`src/rtl/pipe_hazard_ctrl.sv`:
```
// ---------------------------------------------------------------------------
// pipe_hazard_ctrl
//
// Central stall/flush controller for the 5-stage pipeline. Drives the
// enable/clear pair of every inter-stage register plus the PC write enable,
// and resolves load-use hazards, taken-branch flushes, multi-cycle mult/div
// occupancy of EX and syscall halt/resume. Two saturating performance
// counters track stall cycles (pc_en low) and branch flushes.
//
// Parameters
//   MD_LATENCY : total cycles a mult/div occupies EX (2..255)
//   CNT_W      : width of the performance counters
//
// Ports
//   clk, rst_n                 : clock, asynchronous active-low reset
//   id_r1_pos/id_r2_pos        : source register indices of the ID instruction
//   id_r1_used/id_r2_used      : ID instruction actually reads r1/r2
//   ex_dst, ex_is_load         : destination and load flag of the EX instruction
//   ex_md_start                : EX instruction is a mult/div
//   ex_br_taken                : branch/jump resolved taken in EX
//   ex_halt                    : EX instruction is a halting syscall
//   go                         : one-cycle resume pulse
//   pc_en, *_en, *_clr         : pipeline register controls (combinational)
//   md_busy, halted            : state flags
//   stall_cycles, flush_cnt    : saturating performance counters
// ---------------------------------------------------------------------------
module pipe_hazard_ctrl #(
    parameter int MD_LATENCY = 4,
    parameter int CNT_W      = 32
) (
    input  logic             clk,
    input  logic             rst_n,
    input  logic [4:0]       id_r1_pos,
    input  logic [4:0]       id_r2_pos,
    input  logic             id_r1_used,
    input  logic             id_r2_used,
    input  logic [4:0]       ex_dst,
    input  logic             ex_is_load,
    input  logic             ex_md_start,
    input  logic             ex_br_taken,
    input  logic             ex_halt,
    input  logic             go,
    output logic             pc_en,
    output logic             ifid_en,
    output logic             ifid_clr,
    output logic             idex_en,
    output logic             idex_clr,
    output logic             exmem_en,
    output logic             exmem_clr,
    output logic             memwb_en,
    output logic             memwb_clr,
    output logic             md_busy,
    output logic             halted,
    output logic [CNT_W-1:0] stall_cycles,
    output logic [CNT_W-1:0] flush_cnt
);

    typedef enum logic [1:0] {
        ST_RUN     = 2'd0,
        ST_MD_WAIT = 2'd1,
        ST_HALT    = 2'd2
    } state_t;

    typedef enum logic [2:0] {
        P_RUNP,
        P_FREEZE,
        P_MDSTALL,
        P_FLUSH,
        P_LDSTALL
    } pattern_t;

    typedef struct packed {
        logic pc_en;
        logic ifid_en;
        logic ifid_clr;
        logic idex_en;
        logic idex_clr;
        logic exmem_en;
        logic exmem_clr;
        logic memwb_en;
        logic memwb_clr;
    } ctl_t;

    localparam logic [7:0] MD_LOAD = 8'(MD_LATENCY - 2);

    state_t   state;
    logic [7:0] md_cnt;

    pattern_t pattern;
    state_t   state_nxt;
    logic     flush_evt;
    logic     load_use;
    ctl_t     ctl;

    // Register 0 is hard-wired zero, so a load targeting it never creates a hazard.
    assign load_use = ex_is_load && (ex_dst != 5'd0) &&
                      ((id_r1_used && (id_r1_pos == ex_dst)) ||
                       (id_r2_used && (id_r2_pos == ex_dst)));

    // Pattern selection and next-state decision.
    always_comb begin
        // NOTE: every output of this block gets a default first so no path can infer a latch.
        pattern   = P_RUNP;
        state_nxt = state;
        flush_evt = 1'b0;
        unique case (state)
            ST_RUN: begin
                if (ex_halt) begin
                    pattern   = P_FREEZE;
                    state_nxt = ST_HALT;
                end else if (ex_md_start) begin
                    pattern   = P_MDSTALL;
                    state_nxt = ST_MD_WAIT;
                end else if (ex_br_taken) begin
                    pattern   = P_FLUSH;
                    flush_evt = 1'b1;
                end else if (load_use) begin
                    pattern   = P_LDSTALL;
                end
            end
            ST_MD_WAIT: begin
                // Release cycle lets the mult/div move on to MEM.
                if (md_cnt != 8'd0) begin
                    pattern = P_MDSTALL;
                end else begin
                    state_nxt = ST_RUN;
                end
            end
            ST_HALT: begin
                if (go) begin
                    state_nxt = ST_RUN;
                end else begin
                    pattern = P_FREEZE;
                end
            end
            default: begin
                state_nxt = ST_RUN;
            end
        endcase
    end

    // Pattern decode; everything is forced low while reset is asserted.
    always_comb begin
        ctl = '0;
        if (rst_n) begin
            unique case (pattern)
                P_RUNP:    ctl = '{1'b1, 1'b1, 1'b0, 1'b1, 1'b0, 1'b1, 1'b0, 1'b1, 1'b0};
                P_FREEZE:  ctl = '0;
                P_MDSTALL: ctl = '{1'b0, 1'b0, 1'b0, 1'b0, 1'b0, 1'b1, 1'b1, 1'b1, 1'b0};
                P_FLUSH:   ctl = '{1'b1, 1'b1, 1'b1, 1'b1, 1'b1, 1'b1, 1'b0, 1'b1, 1'b0};
                P_LDSTALL: ctl = '{1'b0, 1'b0, 1'b0, 1'b1, 1'b1, 1'b1, 1'b0, 1'b1, 1'b0};
                default:   ctl = '0;
            endcase
        end
    end

    assign pc_en     = ctl.pc_en;
    assign ifid_en   = ctl.ifid_en;
    assign ifid_clr  = ctl.ifid_clr;
    assign idex_en   = ctl.idex_en;
    assign idex_clr  = ctl.idex_clr;
    assign exmem_en  = ctl.exmem_en;
    assign exmem_clr = ctl.exmem_clr;
    assign memwb_en  = ctl.memwb_en;
    assign memwb_clr = ctl.memwb_clr;

    assign md_busy = (state == ST_MD_WAIT);
    assign halted  = (state == ST_HALT);

    // State, mult/div countdown and performance counters.
    always_ff @(posedge clk or negedge rst_n) begin
        if (!rst_n) begin
            state        <= ST_RUN;
            md_cnt       <= 8'd0;
            stall_cycles <= '0;
            flush_cnt    <= '0;
        end else begin
            // NOTE: non-blocking assignments keep every register sampling pre-edge values.
            state <= state_nxt;
            if (state == ST_RUN && !ex_halt && ex_md_start) begin
                md_cnt <= MD_LOAD;
            end else if (state == ST_MD_WAIT && md_cnt != 8'd0) begin
                md_cnt <= md_cnt - 8'd1;
            end
            if (!ctl.pc_en && stall_cycles != '1) begin
                stall_cycles <= stall_cycles + 1'b1;
            end
            if (flush_evt && flush_cnt != '1) begin
                flush_cnt <= flush_cnt + 1'b1;
            end
        end
    end

endmodule

```
`config.mk`:
```
export PLATFORM = ihp-sg13g2
export DESIGN_NAME = pipe_hazard_ctrl
export DESIGN_NICKNAME = d
export VERILOG_FILES = /design/src/rtl/pipe_hazard_ctrl.sv
export SDC_FILE = /design/constraint.sdc
export NUM_CORES = 1
export LEC_CHECK = 0
export CAP_MARGIN = 30
export CORE_ASPECT_RATIO = 1.2
export CORE_MARGIN = 20
export CORE_UTILIZATION = 56
export DETAILED_ROUTE_END_ITERATION = 6
export DONT_BUFFER_PORTS = 1
export GPL_ROUTABILITY_DRIVEN = 0
export PLACE_DENSITY_LB_ADDON = 0.3
export SYNTH_ARGS = -nofsm -noshare
export SYNTH_HDL_FRONTEND = slang
export SYNTH_SLANG_ARGS = --single-unit
```
`constraint.sdc`:
```
create_clock -name clk -period 1.6 [get_ports clk]
set_input_delay 0.24 -clock clk [delete_from_list [all_inputs] [get_ports clk]]
set_output_delay 0.24 -clock clk [all_outputs]
set_load 0.005 [all_outputs]
```
==> summary.md, run 1 <==
| Metric | Value |
|---|---|
| Status | finished, violations left |
| Violated checks | max-fanout violations |
| Synth top area cells | dfrbpq_1 (54%), xnor2_1 (11%), nand3_1 (5.5%), and2_1 (3.6%), nand4_1 (3.2%) |
| HP Class | input port to async pin |
| Worst Setup End Kind | output port |
| Setup violators final | 0 |
| Sequential share of power | 0.610 |
| Static Leak | 304 nW |
| Synth Area per Inst | 18.3 sq um |
| Antenna viol nets, final | 0 |
| Core area | 0.0117 sq mm |
| Input/output buffers | 0 |
| Post-synth top area cell | dfrbpq_1 |
| DR vias/cell | 6.55 |
| Placed insts | 399 |
| Pins over their slew limit | 0 |
| FF+latch count, synth | 74 |
| Tmin final | 1.51 ns |
| # Max-Cap Violations | 0 |
| Cells after Synth | 368 |
| First-pass GRT wire length | 19.5 mm |
| Gr ovfl total | 0 |
| Syn nets | 392 |
| Most instantiated cells after synthesis | dfrbpq_1 (74), xnor2_1 (50), nand3_1 (41), and2_1 (27), nand2_1 (23) |
| Vias post-DR | 2830 |
| Comb pwr share | 0.132 |
| Die height | 160 um |
| Overall routing resource usage | 0.0779 |
| Max-fanout violation count | 1 |
| Clk slew on worst S/H paths | 0.03 ns |
| Final worst slack | 0.0910 ns |
| CP max FO | 6 |
| Row count | 31 |
| Clock share of power | 0.259 |
| TritonCTS clock tree | built |
| WP data required | 1.36 ns |
| WS Path Type | flop to output port |
| IO Pins | 99 |
| Worst path arrival time | 1.27 ns |
| Post-Place Worst Slack | 0.0616 ns |
| CTS H-Tree Depth | 4 |
| Vias in the first global route | 2830 |
| Clock Sinks | 74 |
| Drt drc | 0 |
| Seq/Total Area, Yosys | 0.539 |
| Fin Hold WS | 0.0130 ns |
| Normalized max-slew margin | 0.885 |
| P_sw | 0.994 mW |
| YS warnings | 1 |
| Drt pass-1 iters | 4 |
| Fill cells | 554 |
| Diode count | 0 |
| Area delta synth->final | 12.2% |
| Switching Share | 0.204 |
| Clock root buffer | buf_4 |
| Synth Flop Type | dfrbpq_1 |
| Final worst-path cycle share | 0.943 |
| Post-Layout Cell Count | 432 |
| Fmax | 663 MHz |
| Routed WL | 12.5 mm |
| Final HPWL from detailed placement | 9.31 mm |
| Clk_skew | 0.00432 ns |
| PD cells | 645 mW/mm^2 |
| Post-Syn Area | 0.00673 sq mm |
| Final Hold Fails | 0 |
| Setup TNS | 0 ns |
| CTS Buffer Depth | 2 |
| Clock buffer count from CTS | 17 |
| Die X | 140 um |
| Clock Latency Late Sink | 0.33 ns |
| Largest net degree at the start of global routing | 79 |
| Initial antenna violation count | 0 |
| Final #Nets | 452 |
| Top-area cell type share of the netlist area | 0.539 |
| Worst vdd rail ir drop | 12.1 mV |
| Avg WL per Cell | 29.0 um |
| Number of tapcells | 0 |
| Element type at the critical path start | flop |
| Unique masters post-synth | 29 |
| DIE AREA | 0.0224 sq mm |
| Initial Util | 0.575 |
| Top-count cell post-synth | dfrbpq_1 |
| Share of cells above drive strength 1 | 0.0949 |
| Worst slew pin tran | 0.289 ns |
| DR iter-0 viols | 145 |
| Internal Power | 3.88 mW |
## cells by family after synthesis
logic type,Yosys count,synth area share
XOR/XNOR,64,0.138
buffers and inverters,22,0.0237
flip-flops,74,0.539
AND/OR/NAND/NOR,176,0.250
multiplexers,3,0.00809
other,1,0.00108
AO/OA/AOI/OAI,28,0.0396
## worst paths after layout
kind / startpoint / end / slack, ns / cells after the start
worst min register to register: md_cnt[7]$_DFFE_PN0P_ / md_cnt[7]$_DFFE_PN0P_ / 0.29 / 2
worst max register to register: flush_cnt[9]$_DFFE_PN0P_ / flush_cnt[24]$_DFFE_PN0P_ / 0.12 / 8
worst min-delay path: rst_n / flush_cnt[0]$_DFFE_PN0P_ / 0.01 / 0
max in group asynchronous: rst_n / flush_cnt[12]$_DFFE_PN0P_ / 1.18 / 1
worst max-delay path: md_cnt[1]$_DFFE_PN0P_ / exmem_clr / 0.09 / 6
min in group clk: ex_halt / state[1]$_DFFE_PN0P_ / 0.18 / 3
## cells in the final DEF (no fill, tap or decap), types with 6 or more instances in the layout
master / netlist / final
nor2_1: 17 / 17
nand2b_1: 6 / 6
nand4_1: 20 / 20
buf_8: 1 / 17
buf_1: 6 / 45
xnor2_1: 50 / 50
and3_1: 6 / 6
nand3_1: 41 / 41
inv_1: 12 / 17
nand2_1: 23 / 23
and2_1: 27 / 27
dfrbpq_1: 74 / 69
o21ai_1: 16 / 16
a21oi_1: 8 / 6
and4_1: 7 / 7
xor2_1: 14 / 14
## registers in the layout (all words and copies together), names as in the netlist
name	flops
state	2
flush_cnt	32
stall_cycles	32
md_cnt	8
## stage by stage
stage                     instance area [sq um]  power [mW]   util
after global placement                     6950        3.55  0.594
after detailed placement                   6950        3.57  0.594
after floorplan                            6730        3.36      -
final                                      7550        4.87  0.645
after CTS                                  7410        4.86  0.634
after global routing                       7550        5.08  0.645
## worst max-delay path: stages (launching register included)
cell and delay (ns):
dfrbpq_2 0.20, nor4_2 0.22, buf_2 0.15, nand3_1 0.08
and3_1 0.10, nand2_1 0.12, nor2_1 0.07
## final cells by class
| cell class | instances | area [sq um] | share of cell area |
|---|---|---|---|
| Clock buffer | 17 | 392 | 0.0519 |
| Clock inverter | 6 | 32.7 | 0.00433 |
| Inverter | 12 | 70.8 | 0.00937 |
| Multi-Input combinational cell | 271 | 3000 | 0.397 |
| Sequential cell | 74 | 3630 | 0.481 |
| Tie cell | 1 | 7.26 | 0.000961 |
| Timing Repair Buffer | 51 | 414 | 0.0548 |
## metal layers
layer / share of wire / routed length (um) / vias to the layer above / GRT usage
Metal2: 0.55 / 6910 / 1320 / 0.208
Metal4: 0.020 / 253 / 0 / 0
Metal1: - / - / 1460 / -
Metal5: 0 / 0 / - / 0
Metal3: 0.43 / 5370 / 50 / 0.115
## what timing repair did
item / CTS / global route
endpoints found under the hold margin: 0 / 2
hold buffers: 0 / 1
pin swaps: 2 / 5
setup buffers: 1 / 8
endpoints found under the setup margin: 2 / 29
gates resized for setup: 4 / 14
cloned: 0 / 0
## power groups by stage
stage                     Sequential, mW  Combinational, mW  Clock, mW
after floorplan                     2.97              0.389          0
after global placement              2.97              0.577          0
after detailed placement            2.98              0.597          0
after CTS                           2.96              0.616       1.29
after global routing                2.99              0.724       1.36
final                               2.97              0.642       1.26
No activity file was read; power rests on OpenSTA's default activity.
==> inputs of run 2 (changes only) <==
- CORE_UTILIZATION: 56 -> 60
- GPL_ROUTABILITY_DRIVEN: 0 -> unset
- clock period: 1.6 -> 2 ns (I/O delays scaled with it)
==> run 2 against run 1 <==
The flow still finishes with violations (max-fanout violations). Sequential share of layout area rose by 2.1 points. Clock-buffer cell count did not move. Sequential power fell by 19%.
==> summary.md, run 2 (same netlist as run 1, synthesis figures left out) <==
| Metric | Value |
|---|---|
| Status | finished, violations left |
| Violated checks | max-fanout violations |
| Setup TNS | 0 ns |
| Worst slew pin tran | 0.330 ns |
| Max-fanout violation count | 1 |
| Static Leak | 258 nW |
| Final #Nets | 419 |
| First-pass GRT wire length | 18.6 mm |
| RSZ-0062 raised after global routing | false |
| Final worst-path cycle share | 0.916 |
| Final Hold Fails | 0 |
| Post-Place Worst Slack | 0.216 ns |
| DR iter-0 viols | 179 |
| Diode count | 0 |
| Crit path launch | md_cnt[5]$_DFFE_PN0P_ |
| PD cells | 527 mW/mm^2 |
| Cell count along the critical path | 6 |
| Share of cells above drive strength 1 | 0.0652 |
| Largest stage delay, worst path | 0.30 ns |
| Number of tapcells | 0 |
| Area delta synth->final | 7.20% |
| Most common cell after layout, fill and taps aside | dfrbpq_1 |
| FF-to-FF path depth | 6 |
| Core area | 0.0106 sq mm |
| Row count | 29 |
| WS Path Type | flop to output port |
| Worst Setup End Kind | output port |
| Normalized max-slew margin | 0.868 |
| Pins over their slew limit | 0 |
| CP top delay family | compound AO/OA/AOI/OAI gates |
| Die height | 156 um |
| Worst vdd rail ir drop | 6.34 mV |
| CP Buf/Inv Count | 2 |
| Tmin final | 1.83 ns |
| Final worst slack | 0.168 ns |
| Critical path, cell by cell | nor4_1 -> a21oi_1 -> o21ai_1 -> o21ai_1 -> buf_2 -> inv_1 |
| Input/output buffers | 0 |
| WP data required | 1.70 ns |
| Vias post-DR | 2682 |
| Fin Hold WS | 0.0697 ns |
| Crit-path slowest cell | nor4_1 |
| DIE AREA | 0.0213 sq mm |
| CTS Buffer Depth | 2 |
| TritonCTS clock tree | built |
| Worst path arrival time | 1.53 ns |
| Clock Latency Late Sink | 0.33 ns |
| Fmax | 546 MHz |
| CP max FO | 6 |
| Worst setup path endpoint | ifid_en |
| RR Startpoint | stall_cycles[2]$_DFFE_PN0P_ |
| Tot Pwr | 3.80 mW |
| Clock root buffer | buf_4 |
| Overall routing resource usage | 0.0793 |
| Post-Layout Cell Count | 399 |
| Clk_skew | 0.00359 ns |
| HP Class | input port to async pin |
| Clock Sinks | 74 |
| Avg WL per Cell | 29.8 um |
| Largest net degree at the start of global routing | 79 |
| Placed insts | 373 |
| Gpl congestion | 0.632 |
| CTS H-Tree Depth | 4 |
| Drt pass-1 iters | 5 |
| IO Pins | 99 |
| Vias in the first global route | 2693 |
| Final instance area | 0.00721 sq mm |
| Die X | 137 um |
| Commonest cells after routing, fill and taps aside | dfrbpq_1 (74), xnor2_1 (50), nand3_1 (41) |
| Final HPWL from detailed placement | 9.08 mm |
| Placed cell area | 0.00676 sq mm |
| Setup violators final | 0 |
| Initial Util | 0.636 |
| Clock buffer count from CTS | 17 |
| Clk slew on worst S/H paths | 0.03 ns |
| R2R Setup Slk | 0.22 ns |
| Hold buffers post-CTS | 0 |
| Largest registers | flush_cnt: 32 flops, stall_cycles: 32 flops, md_cnt: 8 flops |
| DR vias/cell | 6.72 |
| Gr ovfl total | 0 |
| FF-to-FF End | stall_cycles[20]$_DFFE_PN0P_ |
| # Max-Cap Violations | 0 |
| Routed WL | 11.9 mm |
| Element type at the critical path start | flop |
| Most common cell on crit path | o21ai_1 |
| Initial antenna violation count | 0 |
| Antenna viol nets, final | 0 |
| Core Util, Final | 0.682 |
| Drt drc | 0 |
-- run 2: cell types whose count changed in the layout (fill, tap and decap cells not counted), sizes merged --
| cell | before | now |
|---|---|---|
| buf | 67 | 35 |
| dlygate4sd3 | 1 | 0 |
-- run 2: how the worst min path moves through the flow --
stage | slack, ns | startpoint | end
after floorplan | 0.25 | md_cnt[7]$_DFFE_PN0P_ | md_cnt[7]$_DFFE_PN0P_
final | 0.07 | rst_n | flush_cnt[12]$_DFFE_PN0P_
after global placement | 0.27 | md_cnt[7]$_DFFE_PN0P_ | md_cnt[7]$_DFFE_PN0P_
after global routing | 0.06 | rst_n | flush_cnt[12]$_DFFE_PN0P_
after CTS | 0.08 | rst_n | flush_cnt[12]$_DFFE_PN0P_
after detailed placement | 0.27 | md_cnt[7]$_DFFE_PN0P_ | md_cnt[7]$_DFFE_PN0P_
-- run 2: cell type report --
type,instances,area (sq um)
Clock buffer,17,392
Timing Repair Buffer,18,154
Fill cell,457,3370
Sequential cell,74,3630
Multi-Input combinational cell,271,2930
Tie cell,1,7.26
Clock inverter,6,32.7
Inverter,12,65.3
-- run 2: repair_timing --
action | 4_1_cts | 5_1_grt
hold endpoints to repair | 0 | 0
gates resized for setup | 0 | 0
endpoints found under the setup margin | 0 | 2
setup buffers | 0 | 3
-- run 2: layer usage --
layer   vias up  global-route usage  routed length [um]
Metal1     1391                   -                   -
Metal2     1221               0.206                6660
Metal3       66               0.118                4900
Metal4        4             0.00261                 299
Metal5        -                   0                   8
-- run 2: report_power, final --
part           switching, mW  internal (mW)
Combinational          0.217          0.181
Sequential             0.156           2.25
Clock                  0.382          0.611
Total                  0.755           3.04
==> inputs of run 3 (changes only) <==
- ABC_AREA: unset -> 1
- CTS_CLUSTER_SIZE: unset -> 4
==> run 3 against run 2 <==
The run ends with max-fanout violations, negative setup slack unresolved. Clock-buffer cell count up 7. Final area grew 55%. Critical path depth up 13. Non-clock buffer count increased by 294. Critical path type is now flop to flop. Critical endpoint is now flush_cnt[17]$_DFFE_PN0P_. Highest routed layer unchanged.
==> summary.md, run 3 <==
| Metric | Value |
|---|---|
| Status | finished, violations left |
| Violated checks | max-fanout violations, negative setup slack |
| Vias in the first global route | 4968 |
| Share of cells above drive strength 1 | 0.233 |
| Core area | 0.0125 sq mm |
| Row count | 32 |
| Worst path arrival time | 2.64 ns |
| Most instantiated cells after synthesis | nand2_1 (114), dfrbpq_1 (74), inv_1 (59), nand3_1 (49), xnor2_1 (40) |
| Normalized max-slew margin | 0.913 |
| Initial Util | 0.621 |
| Vias post-DR | 5272 |
| CTS Buffer Depth | 2 |
| Synth Area per Inst | 14.7 sq um |
| Switching Share | 0.151 |
| Top-count cell post-synth | nand2_1 |
| Largest net degree at the start of global routing | 78 |
| Clock Sinks | 74 |
| Comb pwr share | 0.006 |
| Overall routing resource usage | 0.130 |
| Unique masters post-synth | 30 |
| HP Class | input port to async pin |
| RSZ-0062 raised after global routing | true |
| Footprint of the multi-input gates | 0.00388 sq mm |
| Top-area cell type share of the netlist area | 0.465 |
| Routed WL | 23.0 mm |
| Input/output buffers | 0 |
| Setup TNS | -20.13 ns |
| Largest registers | flush_cnt: 32 flops, stall_cycles: 32 flops, md_cnt: 8 flops |
| Antenna viol nets, final | 0 |
| Setup violators final | 71 |
| Final Hold Fails | 0 |
| Avg WL per Cell | 27.2 um |
| Area delta synth->final | 43.2% |
| Final HPWL from detailed placement | 11.6 mm |
| P_sw | 0.468 mW |
| Seq/Total Area, Yosys | 0.465 |
| Static Leak | 193 nW |
| TritonCTS clock tree | built |
| Tmin final | 2.43 ns |
| Clock buffer count from CTS | 17 |
| Syn nets | 554 |
| Element type at the critical path start | flop |
| Post-Layout Cell Count | 848 |
| CP max FO | 8 |
| Internal Power | 2.63 mW |
| Final worst slack | -0.428 ns |
| Clk_skew | 0.0116 ns |
| PD cells | 278 mW/mm^2 |
| Worst vdd rail ir drop | 5.30 mV |
| Final #Nets | 861 |
| Diode count | 0 |
| Sequential share of power | 0.636 |
| Fmax | 412 MHz |
| Drt pass-1 iters | 5 |
| GR Util Metal2 | 0.372 |
| Die X | 144 um |
| Die height | 165 um |
| Worst Setup End Kind | flop |
| GRT Max-Usage Layer | Metal2 |
| Gr ovfl total | 0 |
| Area occupied by registers | 0.00364 sq mm |
| CTS H-Tree Depth | 4 |
| Worst slew pin tran | 0.218 ns |
| Pins over their slew limit | 0 |
| Final worst-path cycle share | 1.21 |
| Commonest cells after routing, fill and taps aside | buf_1 (262), nand2_2 (72), dfrbpq_1 (66) |
| # Max-Cap Violations | 0 |
| Clock share of power | 0.359 |
| Metal4 usage | 0.0245 |
| DR iter-0 viols | 432 |
| First-pass GRT wire length | 34.4 mm |
| YS warnings | 1 |
| WS Path Type | flop to flop |
| FF+latch count, synth | 74 |
| WP data required | 2.21 ns |
| Clk slew on worst S/H paths | 0.04 ns |
| Post-Syn Area | 0.00779 sq mm |
| DR vias/cell | 6.22 |
| Post-Place Worst Slack | -0.299 ns |
| Drt drc | 0 |
| Synth top area cells | dfrbpq_1 (47%), nand2_1 (11%), xnor2_1 (7.5%), nand3_1 (5.7%), inv_1 (4.1%) |
| Max-fanout violation count | 1 |
| Cells after Synth | 530 |
| Placed insts | 600 |
| IO Pins | 99 |
| GR Util Metal3 | 0.159 |
| Initial antenna violation count | 0 |
| Clock Latency Late Sink | 0.34 ns |
| Post-synth top area cell | dfrbpq_1 |
| Gpl congestion | 0.575 |
| Most common cell after layout, fill and taps aside | buf_1 |
| Fill cells | 355 |
| Synth Flop Type | dfrbpq_1 |
| Tot Pwr | 3.10 mW |
| Number of tapcells | 0 |
| DIE AREA | 0.0237 sq mm |
| Clock root buffer | buf_4 |
## run 3: worst paths after layout
kind	from	endpoint	slack, ns	depth (start not counted)
setup / recovery	flush_cnt[2]$_DFFE_PN0P_	flush_cnt[17]$_DFFE_PN0P_	-0.43	19
hold / removal	rst_n	stall_cycles[7]$_DFFE_PN0P_	0.06	0
setup reg to reg	flush_cnt[2]$_DFFE_PN0P_	flush_cnt[17]$_DFFE_PN0P_	-0.43	19
hold reg to reg	stall_cycles[24]$_DFFE_PN0P_	stall_cycles[24]$_DFFE_PN0P_	0.33	2
max in group asynchronous	rst_n	flush_cnt[22]$_DFFE_PN0P_	1.88	0
min in group clk	ex_halt	state[1]$_DFFE_PN0P_	0.11	2
## run 3: cells by family (layout without fill, tap and decap cells)
family / Yosys count / after routing / share of synthesized area
compound gates: 48 / 48 / 0.0582
xor+xnor: 50 / 50 / 0.0932
buf+inv: 84 / 402 / 0.0780
flops: 74 / 74 / 0.465
other cells: 1 / 1 / 0.000932
simple gates: 273 / 273 / 0.304
## run 3: what timing repair did
item | CTS | global route
endpoints found under the setup margin | 71 | 77
pin swaps | 33 | 41
gates resized for setup | 81 | 54
endpoints found under the hold margin | 0 | 0
hold buffers | 0 | 0
gates cloned | 0 | 0
setup buffers | 226 | 53
## run 3: through the flow
stage | util | cell area (sq um) | hold slack (ns)
floorplan | - | 7860 | 0.277
global placement | 0.677 | 8490 | 0.297
detailed placement | 0.677 | 8490 | 0.308
CTS | 0.876 | 11000 | 0.0755
global route | 0.889 | 11200 | 0.0404
finish | 0.889 | 11200 | 0.0595
## run 3: power groups by stage
stage / Clock [mW] / Sequential, mW / Combinational [mW]
after floorplan: 0 / 1.99 / 0.0141
after global placement: 0 / 1.99 / 0.0146
after detailed placement: 0 / 1.99 / 0.0159
after CTS: 1.09 / 1.97 / 0.0161
after global routing: 1.17 / 1.97 / 0.0190
final: 1.11 / 1.97 / 0.0172
## run 3: layer usage
metal	share of wire	vias to the layer above	wire, um
Metal5	0.0023	-	52
Metal1	-	2384	-
Metal4	0.12	12	2840
Metal3	0.36	446	8360
Metal2	0.51	2430	11800
## run 3: cell type report
cell class / instances / area share
tie cells: 1 / 0.000651
inverters: 60 / 0.0312
flip-flops and latches: 74 / 0.326
clock buffers: 24 / 0.0397
clock inverters: 6 / 0.00293
multi-input cells: 371 / 0.348
repair buffers: 312 / 0.251
## run 3: worst max-delay path, stage by stage (launching register included)
cell	delay, ns
dfrbpq_2	0.20
inv_1	0.04
nor3_2	0.12
nand4_1	0.18
nor3_2	0.15
nand4_1	0.15
buf_2	0.13
nor3_2	0.12
nand4_1	0.12
buf_2	0.11
nor3_2	0.09
nand4_1	0.11
buf_2	0.12
nor3_2	0.08
nand4_1	0.11
buf_2	0.13
buf_2	0.10
buf_8	0.09
nand3_1	0.07
nand2_1	0.08
